**config.mk**
```make
export PLATFORM = ihp-sg13g2
export DESIGN_NAME = stage_1_fetch
export DESIGN_NICKNAME = d
export VERILOG_FILES = /design/src/rtl/stage_1_fetch.sv
export SDC_FILE = /design/constraint.sdc
export NUM_CORES = 1
export LEC_CHECK = 0
export ABC_CLOCK_PERIOD_IN_PS = 7050
export BUFFER_PORTS_ARGS = -buffer_cell sg13g2_buf_2
export CAP_MARGIN = 20
export CORE_MARGIN = 20
export CORE_UTILIZATION = 58
export CTS_CLUSTER_DIAMETER = 60
export DETAILED_ROUTE_END_ITERATION = 12
export HOLD_SLACK_MARGIN = 0.06
export MAX_ROUTING_LAYER = Metal4
export PLACE_DENSITY = 0.89
export SETUP_SLACK_MARGIN = 0.1
export SLEW_MARGIN = 20
export SYNTH_ARGS = -nofsm -noshare
export SYNTH_HDL_FRONTEND = slang
export SYNTH_SLANG_ARGS = --single-unit
export TNS_END_PERCENT = 50
```
**constraint.sdc**
```tcl
create_clock -name clock -period 7.05 [get_ports clock]
set_clock_uncertainty 0.05 [all_clocks]
set_input_delay 0.3525 -clock clock [delete_from_list [all_inputs] [get_ports clock]]
set_output_delay 0.3525 -clock clock [all_outputs]
set_load 0.01 [all_outputs]
```
**src/rtl/stage_1_fetch.sv**
```systemverilog
// stage_1_fetch: instruction-fetch stage of the single-cycle CPU.
// Owns the PC, fetches one word over a req/ready handshake into IR, exposes
// the decoded field slices to decode, and picks the next PC from the
// decode-stage branch/jr results when the instruction leaves EXEC.
// A three-state FSM (IDLE -> REQ -> EXEC -> REQ ...) keeps exactly one
// instruction visible to the datapath at a time.
module stage_1_fetch #(
  parameter logic [31:0] RESET_PC = 32'h0000_0000
) (
  input  logic        clock,
  input  logic        reset,
  // instruction memory handshake
  output logic        imem_req,
  output logic [31:0] imem_addr,
  input  logic        imem_ready,
  input  logic [31:0] imem_rdata,
  // decode-stage feedback, sampled only on the EXEC exit edge
  input  logic        branch,
  input  logic        zero,
  input  logic        jr,
  input  logic [31:0] jr_target,
  input  logic [31:0] expand_imm,
  input  logic        stall,
  // instruction fields, continuous slices of IR
  output logic [5:0]  op,
  output logic [4:0]  rs,
  output logic [4:0]  rt,
  output logic [4:0]  rd,
  output logic [15:0] imm,
  output logic [5:0]  func,
  // PC view and status
  output logic [31:0] pc,
  output logic [31:0] pc_plus_4,
  output logic        instr_valid,
  output logic [31:0] retired_count
);

  localparam logic [5:0] OP_J = 6'b000010;

  typedef enum logic [1:0] {
    S_IDLE = 2'd0,
    S_REQ  = 2'd1,
    S_EXEC = 2'd2
  } state_e;

  state_e      state_q, state_d;
  logic [31:0] pc_q, pc_d;
  logic [31:0] ir_q, ir_d;
  logic [31:0] ret_q, ret_d;

  logic [31:0] seq_pc;
  logic [31:0] j_pc;
  logic [31:0] br_pc;
  logic [31:0] jr_pc;
  logic [31:0] next_pc;
  logic        is_j;
  logic        accept;
  logic        retire;

  // Next-PC candidates; all address arithmetic wraps modulo 2^32.
  always_comb begin
    seq_pc  = pc_q + 32'd4;
    is_j    = (ir_q[31:26] == OP_J);
    j_pc    = {seq_pc[31:28], ir_q[25:0], 2'b00};
    br_pc   = seq_pc + {expand_imm[29:0], 2'b00};
    jr_pc   = {jr_target[31:2], 2'b00};
    // jr wins over j, j over a taken branch, and sequential is the fallback
    next_pc = seq_pc;
    if (jr)                 next_pc = jr_pc;
    else if (is_j)          next_pc = j_pc;
    else if (branch && zero) next_pc = br_pc;
  end

  // FSM next state plus the register update enables derived from it.
  always_comb begin
    state_d = state_q;
    pc_d    = pc_q;
    ir_d    = ir_q;
    ret_d   = ret_q;
    accept  = 1'b0;
    retire  = 1'b0;
    unique case (state_q)
      S_IDLE: begin
        state_d = S_REQ;
      end
      S_REQ: begin
        // imem_ready only matters here; any other state ignores it
        if (imem_ready) begin
          accept  = 1'b1;
          ir_d    = imem_rdata;
          state_d = S_EXEC;
        end
      end
      S_EXEC: begin
        // a stalled instruction keeps pc, IR and the counter frozen
        if (!stall) begin
          retire  = 1'b1;
          pc_d    = next_pc;
          ret_d   = ret_q + 32'd1;
          state_d = S_REQ;
        end
      end
      default: begin
        state_d = S_IDLE;
      end
    endcase
  end

  // State, PC, IR and retire counter; async reset lands in IDLE with a nop IR.
  always_ff @(posedge clock or posedge reset) begin
    if (reset) begin
      state_q <= S_IDLE;
      pc_q    <= {RESET_PC[31:2], 2'b00};
      ir_q    <= 32'd0;
      ret_q   <= 32'd0;
    end else begin
      state_q <= state_d;
      pc_q    <= pc_d;
      ir_q    <= ir_d;
      ret_q   <= ret_d;
    end
  end

  // Outputs decode straight from registered state so that reset drops the
  // request in the same instant it is asserted.
  always_comb begin
    imem_req      = (state_q == S_REQ);
    imem_addr     = pc_q;
    instr_valid   = (state_q == S_EXEC);
    pc            = pc_q;
    pc_plus_4     = seq_pc;
    retired_count = ret_q;
    op            = ir_q[31:26];
    rs            = ir_q[25:21];
    rt            = ir_q[20:16];
    rd            = ir_q[15:11];
    imm           = ir_q[15:0];
    func          = ir_q[5:0];
  end

endmodule
```
* After elaboration in Yosys (flattened, before gate mapping)
Cells that the tools add are included.
** Operators by class
- Add/subtract/negate cells :: 3
- Muxes and demuxes :: 6
- Eq/ne operators :: 5
- Reductions and logical operators :: 5
- Bitwise operators :: 1
** Operator list (count)
- two-way mux 32 bit :: 3
- adder 32 x 1 -> 32 bit (second input constant) :: 1
- adder 32 x 3 -> 32 bit (second input constant) :: 1
- adder 32 bit :: 1
- equality test 6 x 2 -> 1 bit (second input constant) :: 1
- case mux 2 bit (3 select lines) :: 1
- AND reduction 2 bit :: 3
- two-way mux 2 bit :: 2
- equality test 2 x 1 -> 1 bit (second input constant) :: 1
- equality test 2 bit (second input constant) :: 1
- zero test 2 bit :: 1
- inequality test 2 x 1 -> 1 bit (second input constant) :: 1
- inequality test 2 bit (second input constant) :: 1
- logical AND 1 bit :: 1
- inverter 1 bit :: 1
** Word-level totals
- Flip-flop bits (word level) :: 98
- Word-level logic and storage cells :: 24

* Longest topological paths before layout
Gate-level depths: netlist (run 1).
- Depth after elaboration :: 5
- Mapped depth :: 23
- Gate-level depth less buffers :: 17

* Worst setup path after synthesis (run 1)
No wires, ideal clock.
- Kind :: register to register
- From :: reg pc_q[6], in the netlist imem_addr[6]
- To :: reg pc_q[30], in the netlist imem_addr[30]
- Setup time :: 125 ps
- Slack :: 4018 ps
- Arrival time :: 2856 ps
- Period minus slack after synthesis :: 3032 ps
- Stages on the path, launching flop included :: 21
- Buffers on the path :: 3
- Cell sequence :: dfrbpq_1 > buf_4 > nand3_1 > nor4_1 > mux2_1 > nor4_1 > nand4_1 > a21o_1 > nand4_1 > a221oi_1 > nor3_2 > a21oi_1 > a221oi_1 > buf_4 > a22oi_1 > buf_4 > o21ai_1 > and4_1 > a22oi_1 > mux2_1 > nor3_2
** Between the ends
- Cells in the longest elaborated chain, start to end :: 5
** Ends and longest elaborated chain
- start, declared :: line 47 : logic [31:0] pc_q, pc_d;
- start signal, assigned :: line 113 : pc_q <= {RESET_PC[31:2], 2'b00};
- start signal, assigned :: line 118 : pc_q <= pc_d;
- adder 32 x 3 -> 32 bit * :: line 62 : seq_pc = pc_q + 32'd4;
- adder 32 bit :: line 65 : br_pc = seq_pc + {expand_imm[29:0], 2'b00};
- two-way mux 32 bit :: line 71 : else if (branch && zero) next_pc = br_pc;
- two-way mux 32 bit * :: line 70 : else if (is_j) next_pc = j_pc;
- two-way mux 32 bit * :: line 69 : if (jr) next_pc = jr_pc;
Every way passes the cells marked *; elsewhere a longest branch is shown, timed or not.
A chain may end at the register's enable or synchronous reset.

* Worst setup path in the final report (run 1)
- From :: reg pc_q[2], in the netlist imem_addr[2]
- To :: reg pc_q[31], in the netlist imem_addr[31]
The elaborated chain is that of the path after synthesis.

==> flow_metrics.env, run 1 <==
export IMPL_unrepaired_setup_endpoints_after_global_routing="no"
export IMPL_grtUsagemetal3_pct=18.9
export IMPL_global_route_usage_metal4_pct=0.0962
export IMPL_die_height_um=193
export IMPL_period_share_pct=54.2
export IMPL_slew_at_the_pin_closest_to_its_max_slew_limit_ns=0.411
export IMPL_antenna_diode_count=0
export IMPL_hp_class="in2reg"
export IMPL_well_tap_count=0
export IMPL_postSynthRegisterBits=96
export IMPL_synth_area_leader_cell="sg13g2_dfrbpq_1"
export IMPL_ctsHtreeMaxLevel=4
export IMPL_gp_congestion=0.790
export IMPL_drt_pre_antenna_iters=4
export IMPL_syn_to_final_growth_pct=19.2
export IMPL_power_density_nw_per_um2=170
export IMPL_cts_resized_gates=0
export IMPL_syn_mean_instance_area_um2=14.0
export IMPL_tritoncts_buffer_count=17
export IMPL_core_area_um2=22600
export IMPL_top_area_cell_type_share_of_the_netlist_area_pct=34.5
export IMPL_timing_critical_path_slowest_stage_cell="sg13g2_nor4_1"
export IMPL_clock_sink_count=96
export IMPL_syn_area_um2=13600
export IMPL_grt_use_metal2_pct=29.6
export IMPL_timing_max_transition_violations_final=0
export IMPL_die_width_um=193
export IMPL_irDropWorstVdd_mv=4.32
export IMPL_io_buffer_count=265
export IMPL_yosys_top_cells_count="sg13g2_buf_1 (107), sg13g2_nand2_1 (104), sg13g2_o21ai_1 (100)"
export IMPL_cp_end_kind="flop"
export IMPL_synth_sequential_area_ratio_pct=34.5
export IMPL_drt_first_iter_violations=488
export IMPL_startpoint_type="flop"
export IMPL_top_level_ports=276
export IMPL_remaining_drcs=0
export IMPL_report_power_total_w=0.00277
export IMPL_cts_path_max_buffers=2
export IMPL_yosys_cell_count_top_type="sg13g2_buf_1"
export IMPL_maxCapViolations=0
export IMPL_max_freq_ghz=0.262
export IMPL_synthFlopType="sg13g2_dfrbpq_1"
export IMPL_dp_final_hpwl_mm=28.3
export IMPL_slew_limit_headroom_pct=83.6
export IMPL_violations="fanout limit"
export IMPL_clockRootBuffer="sg13g2_buf_8"
export IMPL_grt_overflow_total=0
export IMPL_finalHoldViolations=0
export IMPL_routedWlPerCell_um=28.1
export IMPL_critical_path_max_fanout=7
export IMPL_row_count=39
export IMPL_routed_wl_mm=34.1
export IMPL_worstPathRequired_ns=7.17
export IMPL_leakagePower_nw=508
export IMPL_post_synth_num_cell_types=37
export IMPL_cts_hold_fix_buffers=0
export IMPL_cp_cell_sequence="nand3_1 > nor4_1 > mux2_1 > nor4_1 > nand4_1 > a21o_1 > nand4_1 > a221oi_1 > nor3_2 > a21oi_1 > a221oi_1 > a22oi_1 > o21ai_1 > nand4_1 > xnor2_1 > a21oi_1 > nand3b_1"
export IMPL_post_route_cells_drive_above_1_share_pct=24.8
export IMPL_fin_util_pct=72.1
export IMPL_global_route_usage_over_all_layers_pct=16.4
export IMPL_cp_arrival_ns=3.94
export IMPL_antenna_found_initial=0
export IMPL_pins_over_their_fanout_limit=1
export IMPL_full_die_area_um2=37400
export IMPL_synth_cells=975
export IMPL_totalNegativeSetupSlack_ns=0
export IMPL_post_cts_setup_buffer_count=0
export IMPL_post_synth_main_area_contributors="sg13g2_dfrbpq_1 (34%), sg13g2_xnor2_1 (9.0%), sg13g2_o21ai_1 (6.6%)"
export IMPL_number_of_global_route_vias_before_repair=7190
export IMPL_vias_per_cell=6.04
export IMPL_detail_route_antenna_nets=0
export IMPL_grt_busiest_layer="Metal2"
export IMPL_layout_min_cycle_time_ns=3.82
export IMPL_grt_max_degree=17
export IMPL_vias=7319
export IMPL_initial_utilization_pct=60.5
export IMPL_timing_critical_path_mode_cell="sg13g2_nand4_1"
export IMPL_slowest_delay_ns=0.42
export IMPL_grt_pass1_wl_mm=50.6
export IMPL_clkLatencyLatePin_ns=0.29
export IMPL_run_status="finished, violations left"
export IMPL_setup_viol_count_final=0
export IMPL_postPlaceCellArea_um2=15500
export IMPL_path_clk_slew_ns=0.03
export IMPL_post_layout_net_count=1317
export IMPL_crit_type="reg2reg"
export IMPL_synth_warning_count=1
export IMPL_cts_tree="built"
export IMPL_fin_area_um2=16300
export IMPL_layout_filler_cells=1047
-- path summary, 6_finish.rpt --
check	cells after the start	endpoint	slack, ns	startpoint
worst min-delay path	2	ir_q[31]$_DFFE_PP0P_	0.20	imem_rdata[31]
worst max register to register	17	imem_addr[31]$_DFFE_PP0P_	3.23	imem_addr[2]$_DFFE_PP0P_
max in group asynchronous	6	retired_count[31]$_DFFE_PP0P_	5.62	reset
worst min register to register	1	retired_count[31]$_DFFE_PP0P_	0.23	retired_count[31]$_DFFE_PP0P_
min in group asynchronous	2	retired_count[10]$_DFFE_PP0P_	0.29	reset
worst max-delay path	17	imem_addr[31]$_DFFE_PP0P_	3.23	imem_addr[2]$_DFFE_PP0P_
-- worst max-delay path: cells and delay by family, from the launching register on --
family | cells | cell delay [ns]
xor+xnor | 1 | 0.15
flops | 1 | 0.24
simple gates | 8 | 1.80
mux | 1 | 0.27
compound gates | 7 | 1.16
-- cell families after synthesis --
kind of cell | Yosys count | share of synthesized area (%)
compound gates | 199 | 14.3
other cells | 1 | 0.0532
simple gates | 356 | 23.6
buf+inv | 166 | 9.77
flops | 96 | 34.5
xor+xnor | 116 | 12.3
mux | 41 | 5.45
-- sequential cells by signal, summed over array words and instances (netlist names) --
signal / flops
state_q: 2
imem_addr: 30
retired_count: 32
ir_q: 32
-- layer usage --
layer	routed length (µm)	share of wire (%)
Metal5	0	0
Metal4	1290	3.8
Metal3	15100	44
Metal2	17800	52
-- stage by stage --
stage | setup slack, ns | hold slack (ns) | std cells
after detailed placement | 3.30 | 0.228 | 1195
after floorplan | 4.02 | 0.215 | 980
final | 3.23 | 0.200 | 1212
after CTS | 3.27 | 0.183 | 1212
after global placement | 3.41 | 0.224 | 1195
after global routing | 2.87 | 0.173 | 1212
-- layout make-up --
| class | count | area (µm²) | area share [%] |
|---|---|---|---|
| tie cells | 6 | 43.5 | 0.268 |
| inverters | 39 | 212 | 1.30 |
| multi-input cells | 712 | 7610 | 46.7 |
| repair buffers | 342 | 2960 | 18.2 |
| clock buffers | 17 | 749 | 4.60 |
| flip-flops and latches | 96 | 4700 | 28.9 |
-- cell usage in the layout (no fill, tap or decap), drive strengths merged, types with 11 or more instances in the layout --
| cell type | netlist | final |
|---|---|---|
| nor2 | 73 | 73 |
| nand2b | 23 | 23 |
| nor2b | 11 | 11 |
| xor2 | 31 | 31 |
| a221oi | 16 | 16 |
| and4 | 12 | 12 |
| dfrbpq | 96 | 96 |
| xnor2 | 85 | 85 |
| a22oi | 15 | 15 |
| nor4 | 16 | 16 |
| and2 | 18 | 18 |
| nand4 | 12 | 12 |
| inv | 39 | 39 |
| nand3 | 35 | 35 |
| mux2 | 41 | 41 |
| o21ai | 100 | 100 |
| buf | 127 | 359 |
| nor3 | 21 | 21 |
| a21oi | 60 | 60 |
| nand2 | 105 | 105 |
-- power breakdown --
group          internal [W]  switching (W)
combinational      0.000524       0.000622
sequential         0.000988       0.000143
clock              0.000339       0.000155
Note: power is estimated with default switching activity, not from simulation.
==> inputs of run 2 (changes only) <==
--- a/config.mk
+++ b/config.mk
@@ -5,16 +5,16 @@
 export SDC_FILE = /design/constraint.sdc
 export NUM_CORES = 1
 export LEC_CHECK = 0
-export ABC_CLOCK_PERIOD_IN_PS = 7050
+export ABC_CLOCK_PERIOD_IN_PS = 3400
 export BUFFER_PORTS_ARGS = -buffer_cell sg13g2_buf_2
 export CAP_MARGIN = 20
 export CORE_MARGIN = 20
-export CORE_UTILIZATION = 58
+export CORE_UTILIZATION = 48
 export CTS_CLUSTER_DIAMETER = 60
 export DETAILED_ROUTE_END_ITERATION = 12
 export HOLD_SLACK_MARGIN = 0.06
 export MAX_ROUTING_LAYER = Metal4
-export PLACE_DENSITY = 0.89
+export PLACE_DENSITY = 0.78
 export SETUP_SLACK_MARGIN = 0.1
 export SLEW_MARGIN = 20
 export SYNTH_ARGS = -nofsm -noshare
==> constraint.sdc (replaced) <==
create_clock -name clock -period 3.4 [get_ports clock]
set_clock_uncertainty 0.05 [all_clocks]
set_input_delay 0.17 -clock clock [delete_from_list [all_inputs] [get_ports clock]]
set_output_delay 0.17 -clock clock [all_outputs]
set_load 0.01 [all_outputs]
==> run 2 against run 1 <==
- the run still ends with fanout limit unresolved
- sequential cell count unchanged
- design area up 7.4%
- die area is 16% higher
- via count up 7.7%
- utilization is 8.1 points lower
- combinational power increased by 120%
- critical path type unchanged
- global-route usage decreased by 1.5 points
- critical path depth rose by 6
==> flow_metrics.env, run 2 (same netlist as run 1, synthesis figures left out) <==
export IMPL_run_status="finished, violations left"
export IMPL_violations="fanout limit"
export IMPL_postPlaceCellArea_um2=15600
export IMPL_leading_cell_type_in_the_layout_fill_and_taps_excluded="sg13g2_buf_2"
export IMPL_io_buffer_count=265
export IMPL_crit_type="reg2reg"
export IMPL_regToRegStartpoint="imem_addr[8]$_DFFE_PP0P_"
export IMPL_routedWlPerCell_um=28.4
export IMPL_grt_pass1_wl_mm=53.3
export IMPL_unrepaired_setup_endpoints_after_global_routing="yes"
export IMPL_antenna_found_initial=0
export IMPL_antenna_diode_count=0
export IMPL_well_tap_count=0
export IMPL_maxCapViolations=0
export IMPL_full_die_area_um2=43500
export IMPL_report_power_total_w=0.00592
export IMPL_max_freq_ghz=0.309
export IMPL_timing_max_transition_violations_final=0
export IMPL_final_hold_worst_slack_ns=0.0841
export IMPL_remaining_drcs=0
export IMPL_dp_final_hpwl_mm=28.8
export IMPL_detail_route_antenna_nets=0
export IMPL_worst_hold_startpoint="jr_target[10]"
export IMPL_leakagePower_nw=736
export IMPL_post_route_cells_drive_above_1_share_pct=25.2
export IMPL_cts_tree="built"
export IMPL_post_layout_net_count=1413
export IMPL_setup_viol_count_final=0
export IMPL_tritoncts_buffer_count=17
export IMPL_global_route_usage_over_all_layers_pct=15.0
export IMPL_path_clk_slew_ns=0.03
export IMPL_grt_max_degree=17
export IMPL_totalNegativeSetupSlack_ns=0
export IMPL_critical_path_max_fanout=7
export IMPL_ctsHtreeMaxLevel=4
export IMPL_syn_to_final_growth_pct=28.1
export IMPL_irDropWorstVdd_mv=7.67
export IMPL_core_area_um2=27300
export IMPL_slew_limit_headroom_pct=85.0
export IMPL_dp_cells=1209
export IMPL_r2r_cells=23
export IMPL_leading_cell_types_in_the_layout_fill_and_taps_excluded="sg13g2_buf_2 (279), sg13g2_buf_1 (111), sg13g2_nand2_1 (104), sg13g2_o21ai_1 (100), sg13g2_dfrbpq_1 (94)"
export IMPL_drt_first_iter_violations=463
export IMPL_vias_per_cell=6.03
export IMPL_grt_overflow_total=0
export IMPL_fin_area_um2=17500
export IMPL_routed_wl_mm=37.2
export IMPL_hp_class="in2reg"
export IMPL_cp_end_kind="flop"
export IMPL_drt_pre_antenna_iters=5
export IMPL_slew_at_the_pin_closest_to_its_max_slew_limit_ns=0.376
export IMPL_gp_congestion=0.778
export IMPL_top_level_ports=276
export IMPL_clockRootBuffer="sg13g2_buf_8"
export IMPL_vias=7884
export IMPL_die_width_um=209
export IMPL_initial_utilization_pct=50.0
export IMPL_power_density_nw_per_um2=338
export IMPL_number_of_global_route_vias_before_repair=7546
export IMPL_row_count=43
export IMPL_clock_sink_count=96
export IMPL_worstPathRequired_ns=3.52
export IMPL_worst_hold_path_endpoint="imem_addr[10]$_DFFE_PP0P_"
export IMPL_cts_path_max_buffers=2
export IMPL_startpoint_type="flop"
export IMPL_finalHoldViolations=0
export IMPL_worst_hold_path_num_cells=5
export IMPL_die_height_um=209
export IMPL_timing_reg2reg_setup_slack_ns=0.17
export IMPL_clkLatencyLatePin_ns=0.29
export IMPL_period_share_pct=95.1
export IMPL_regToRegEndpoint="imem_addr[30]$_DFFE_PP0P_"
export IMPL_pins_over_their_fanout_limit=1
export IMPL_layout_min_cycle_time_ns=3.23
export IMPL_stdcell_count=1308
export IMPL_cp_arrival_ns=3.35
## run 2: metrics by stage
step           utilization, %  setup slack [ns]
6_report                 64.0             0.166
5_1_grt                  64.0           -0.0154
4_1_cts                  62.8             0.112
3_5_place_dp             57.2           -0.0659
3_3_place_gp             57.2            0.0549
2_1_floorplan               -             0.368
## run 2: worst max path at each step
stage / startpoint / endpoint / slack, ns / depth (start not counted)
floorplan: imem_addr[6]$_DFFE_PP0P_ / imem_addr[30]$_DFFE_PP0P_ / 0.37 / 20
global placement: imem_addr[8]$_DFFE_PP0P_ / imem_addr[30]$_DFFE_PP0P_ / 0.05 / 17
detailed placement: imem_addr[8]$_DFFE_PP0P_ / imem_addr[30]$_DFFE_PP0P_ / -0.07 / 17
CTS: imem_addr[5]$_DFFE_PP0P_ / imem_addr[30]$_DFFE_PP0P_ / 0.11 / 18
global route: imem_addr[5]$_DFFE_PP0P_ / imem_addr[30]$_DFFE_PP0P_ / -0.02 / 22
finish: imem_addr[8]$_DFFE_PP0P_ / imem_addr[30]$_DFFE_PP0P_ / 0.17 / 23
## run 2: worst max-delay path, stage by stage, from the launching register on
cell and delay (ns):
sg13g2_dfrbpq_1 0.25, sg13g2_nand3_1 0.14, sg13g2_buf_1 0.12, sg13g2_nor3_2 0.21, sg13g2_buf_1 0.12, sg13g2_buf_1 0.12
sg13g2_and3_1 0.16, sg13g2_a221oi_1 0.13, sg13g2_nand4_1 0.08, sg13g2_a21o_1 0.13, sg13g2_nand4_1 0.15, sg13g2_buf_2 0.12
sg13g2_a221oi_1 0.18, sg13g2_nor3_2 0.09, sg13g2_buf_8 0.09, sg13g2_o21ai_1 0.07, sg13g2_a21oi_2 0.11, sg13g2_a22oi_1 0.10
sg13g2_buf_2 0.13, sg13g2_nand2b_1 0.09, sg13g2_nand3b_1 0.09, sg13g2_a22oi_1 0.10, sg13g2_mux2_1 0.19, sg13g2_nor3_2 0.08
## run 2: layout make-up
cell class	instances	area, µm²
Multi-Input combinational cell	712	7650
Sequential cell	96	4710
Fill cell	1405	9820
Timing Repair Buffer	438	4120
Inverter	39	212
Clock buffer	17	749
Tie cell	6	43.5
## run 2: routing by layer
| layer | vias up | global-route usage (%) | routed length, µm |
|---|---|---|---|
| Metal3 | 294 | 17.3 | 16400 |
| Metal5 | - | - | 0 |
| Metal4 | 0 | 0.361 | 1900 |
| Metal1 | 3980 | - | - |
| Metal2 | 3610 | 26.6 | 18900 |
## run 2: power by group
part	switching [W]	total, W	internal, W
registers	0.000285	0.00234	0.00205
logic	0.00137	0.00255	0.00118
clock network	0.000329	0.00103	0.000703
## run 2: what timing repair did
item	4_1_cts	5_1_grt
pin swaps	2	25
setup buffers	4	34
hold buffers	44	0
gates resized for setup	2	18
hold endpoints to repair	44	0
setup endpoints to repair	3	7
==> inputs of run 3 (changes only) <==
--- a/config.mk
+++ b/config.mk
@@ -9,12 +9,12 @@
 export BUFFER_PORTS_ARGS = -buffer_cell sg13g2_buf_2
 export CAP_MARGIN = 20
 export CORE_MARGIN = 20
-export CORE_UTILIZATION = 48
+export CORE_UTILIZATION = 25
 export CTS_CLUSTER_DIAMETER = 60
 export DETAILED_ROUTE_END_ITERATION = 12
-export HOLD_SLACK_MARGIN = 0.06
+export GPL_TIMING_DRIVEN = 0
+export HOLD_SLACK_MARGIN = 0.12
 export MAX_ROUTING_LAYER = Metal4
-export PLACE_DENSITY = 0.78
 export SETUP_SLACK_MARGIN = 0.1
 export SLEW_MARGIN = 20
 export SYNTH_ARGS = -nofsm -noshare
==> run 3 against run 2 <==
- the run still ends with fanout limit unresolved
- global-route usage down 3.6 points
- critical path type unchanged
- non-clock buffer count grew 143
- clock power about the same
- via count rose by 10%
- cell count rose by 11%
==> flow_metrics.env, run 3 (same netlist as run 1, synthesis figures left out) <==
export IMPL_fin_util_pct=35.6
export IMPL_vias=8672
export IMPL_leading_cell_types_in_the_layout_fill_and_taps_excluded="sg13g2_buf_2 (267), sg13g2_buf_1 (218), sg13g2_nand2_1 (104), sg13g2_o21ai_1 (100), sg13g2_dfrbpq_1 (87)"
export IMPL_drt_pre_antenna_iters=4
export IMPL_regToRegEndpoint="imem_addr[25]$_DFFE_PP0P_"
export IMPL_footprint_of_the_multi_input_gates_um2=7690
export IMPL_full_die_area_um2=74900
export IMPL_routedWlPerCell_um=33.6
export IMPL_slew_at_the_pin_closest_to_its_max_slew_limit_ns=0.344
export IMPL_post_route_cells_drive_above_1_share_pct=24.7
export IMPL_worst_hold_startpoint="jr_target[16]"
export IMPL_timing_reg2reg_setup_slack_ns=0.14
export IMPL_critical_path_max_fanout=8
export IMPL_grt_overflow_total=0
export IMPL_violations="fanout limit"
export IMPL_unrepaired_setup_endpoints_after_global_routing="yes"
export IMPL_cp_end_kind="flop"
export IMPL_seqCellArea_um2=4720
export IMPL_clock_power_share_pct=16.5
export IMPL_io_buffer_count=250
export IMPL_clock_sink_count=96
export IMPL_antenna_found_initial=0
export IMPL_dp_cells=1289
export IMPL_clockRootBuffer="sg13g2_buf_8"
export IMPL_core_area_um2=53800
export IMPL_intPower_w=0.00421
export IMPL_remaining_drcs=0
export IMPL_path_clk_slew_ns=0.03
export IMPL_worst_hold_path_endpoint="imem_addr[16]$_DFFE_PP0P_"
export IMPL_stdcell_count=1451
export IMPL_finalWorstSetupSlack_ns=0.138
export IMPL_pins_over_their_fanout_limit=1
export IMPL_finalHoldViolations=0
export IMPL_cp_arrival_ns=3.39
export IMPL_slowest_delay_ns=0.19
export IMPL_timing_max_transition_violations_final=0
export IMPL_power_share_combinational_pct=47.3
export IMPL_syn_to_final_growth_pct=40.4
export IMPL_timing_critical_path_mode_cell="sg13g2_buf_1"
export IMPL_setup_viol_count_final=0
export IMPL_regToRegStartpoint="imem_addr[8]$_DFFE_PP0P_"
export IMPL_dp_final_hpwl_mm=39.8
export IMPL_layout_min_cycle_time_ns=3.26
export IMPL_well_tap_count=0
export IMPL_ctsHtreeMaxLevel=4
export IMPL_row_count=61
export IMPL_clkLatencyLatePin_ns=0.30
export IMPL_die_height_um=274
export IMPL_leakagePower_nw=2290
export IMPL_crit_type="reg2reg"
export IMPL_tritoncts_buffer_count=17
export IMPL_layout_filler_cells=3518
export IMPL_power_switching_w=0.00223
export IMPL_power_density_nw_per_um2=336
export IMPL_pre_cts_ws_ns=-0.482
export IMPL_period_share_pct=95.9
export IMPL_power_sequential_fraction_pct=36.2
export IMPL_hp_class="in2reg"
export IMPL_die_width_um=274
export IMPL_global_route_usage_over_all_layers_pct=11.4
export IMPL_antenna_diode_count=0
export IMPL_initial_utilization_pct=25.4
export IMPL_gp_congestion=0.747
export IMPL_run_status="finished, violations left"
export IMPL_routed_wl_mm=48.8
export IMPL_vias_per_cell=5.98
export IMPL_cts_tree="built"
export IMPL_irDropWorstVdd_mv=9.46
export IMPL_detail_route_antenna_nets=0
export IMPL_r2r_cells=30
export IMPL_worstPathRequired_ns=3.53
export IMPL_max_freq_ghz=0.307
export IMPL_power_switching_share_pct=34.6
export IMPL_timing_critical_path_slowest_stage_cell="sg13g2_dfrbpq_2"
export IMPL_number_of_global_route_vias_before_repair=8488
export IMPL_top_level_ports=276
export IMPL_startpoint_type="flop"
export IMPL_maxCapViolations=0
export IMPL_cts_path_max_buffers=2
export IMPL_post_layout_net_count=1556
export IMPL_leading_cell_type_in_the_layout_fill_and_taps_excluded="sg13g2_buf_2"
export IMPL_totalNegativeSetupSlack_ns=0
export IMPL_final_hold_worst_slack_ns=0.146
export IMPL_grt_pass1_wl_mm=68.1
export IMPL_worst_hold_path_num_cells=5
export IMPL_grt_max_degree=17
export IMPL_drt_first_iter_violations=464
export IMPL_slew_limit_headroom_pct=86.3
==> run 3: changes by cell type in the layout (fill, tap and decap cells not counted), sizes merged <==
cell / previous run / this run
dlygate4sd3: 44 / 63
buf: 411 / 535
==> run 3: how the worst max path moves through the flow <==
stage,from,endpoint,slack [ns],cells past startpoint
2_1_floorplan,imem_addr[6]$_DFFE_PP0P_,imem_addr[30]$_DFFE_PP0P_,0.37,20
3_3_place_gp,imem_addr[6]$_DFFE_PP0P_,imem_addr[30]$_DFFE_PP0P_,-0.14,19
3_5_place_dp,imem_addr[3]$_DFFE_PP0P_,imem_addr[30]$_DFFE_PP0P_,-0.48,24
4_1_cts,imem_addr[4]$_DFFE_PP0P_,imem_addr[30]$_DFFE_PP0P_,0.10,27
5_1_grt,imem_addr[8]$_DFFE_PP0P_,imem_addr[25]$_DFFE_PP0P_,-0.07,30
6_report,imem_addr[8]$_DFFE_PP0P_,imem_addr[25]$_DFFE_PP0P_,0.14,30
==> run 3: timing repair <==
item / CTS / global route
hold endpoints to repair: 62 / 0
pin swaps: 26 / 45
setup buffers: 40 / 42
setup endpoints to repair: 7 / 10
hold buffers: 63 / 0
resized for setup: 30 / 35
==> run 3: routing by layer <==
layer   track usage (%)  vias to the layer above  wire (µm)  share of wire [%]
Metal5                -                        -          0                  0
Metal4            0.131                        0       2070                4.2
Metal3             12.8                      301      20900                 43
Metal2             20.9                     4094      25800                 53
Metal1                -                     4277          -                  -
==> run 3: area by class of cell <==
cell class	instances	share of cell area (%)
inverter	39	1.11
tie	6	0.227
timing repair buffer	454	23.9
sequential	96	24.6
clock buffer	17	3.91
multi-input combinational	712	40.1
buffer	127	6.08
==> run 3: power groups by stage <==
stage	Clock, W	Sequential (W)	Combinational [W]
floorplan	0	0.00230	0.00160
global placement	0	0.00236	0.00263
detailed placement	0	0.00236	0.00273
CTS	0.00107	0.00235	0.00290
global route	0.00111	0.00238	0.00329
finish	0.00106	0.00233	0.00305
==> run 3: critical path, delay by kind of cell (launching register included) <==
kind	cells	cell delay [ns]
xor+xnor	3	0.38
simple gates	9	0.99
flops	1	0.19
buf+inv	13	1.05
compound gates	5	0.48
==> run 3: through the flow <==
stage	cell area [µm²]	total power, W
3_3_place_gp	16000	0.00499
3_5_place_dp	16400	0.00509
6_report	19200	0.00644
4_1_cts	18600	0.00633
5_1_grt	19200	0.00679
2_1_floorplan	13700	0.00390
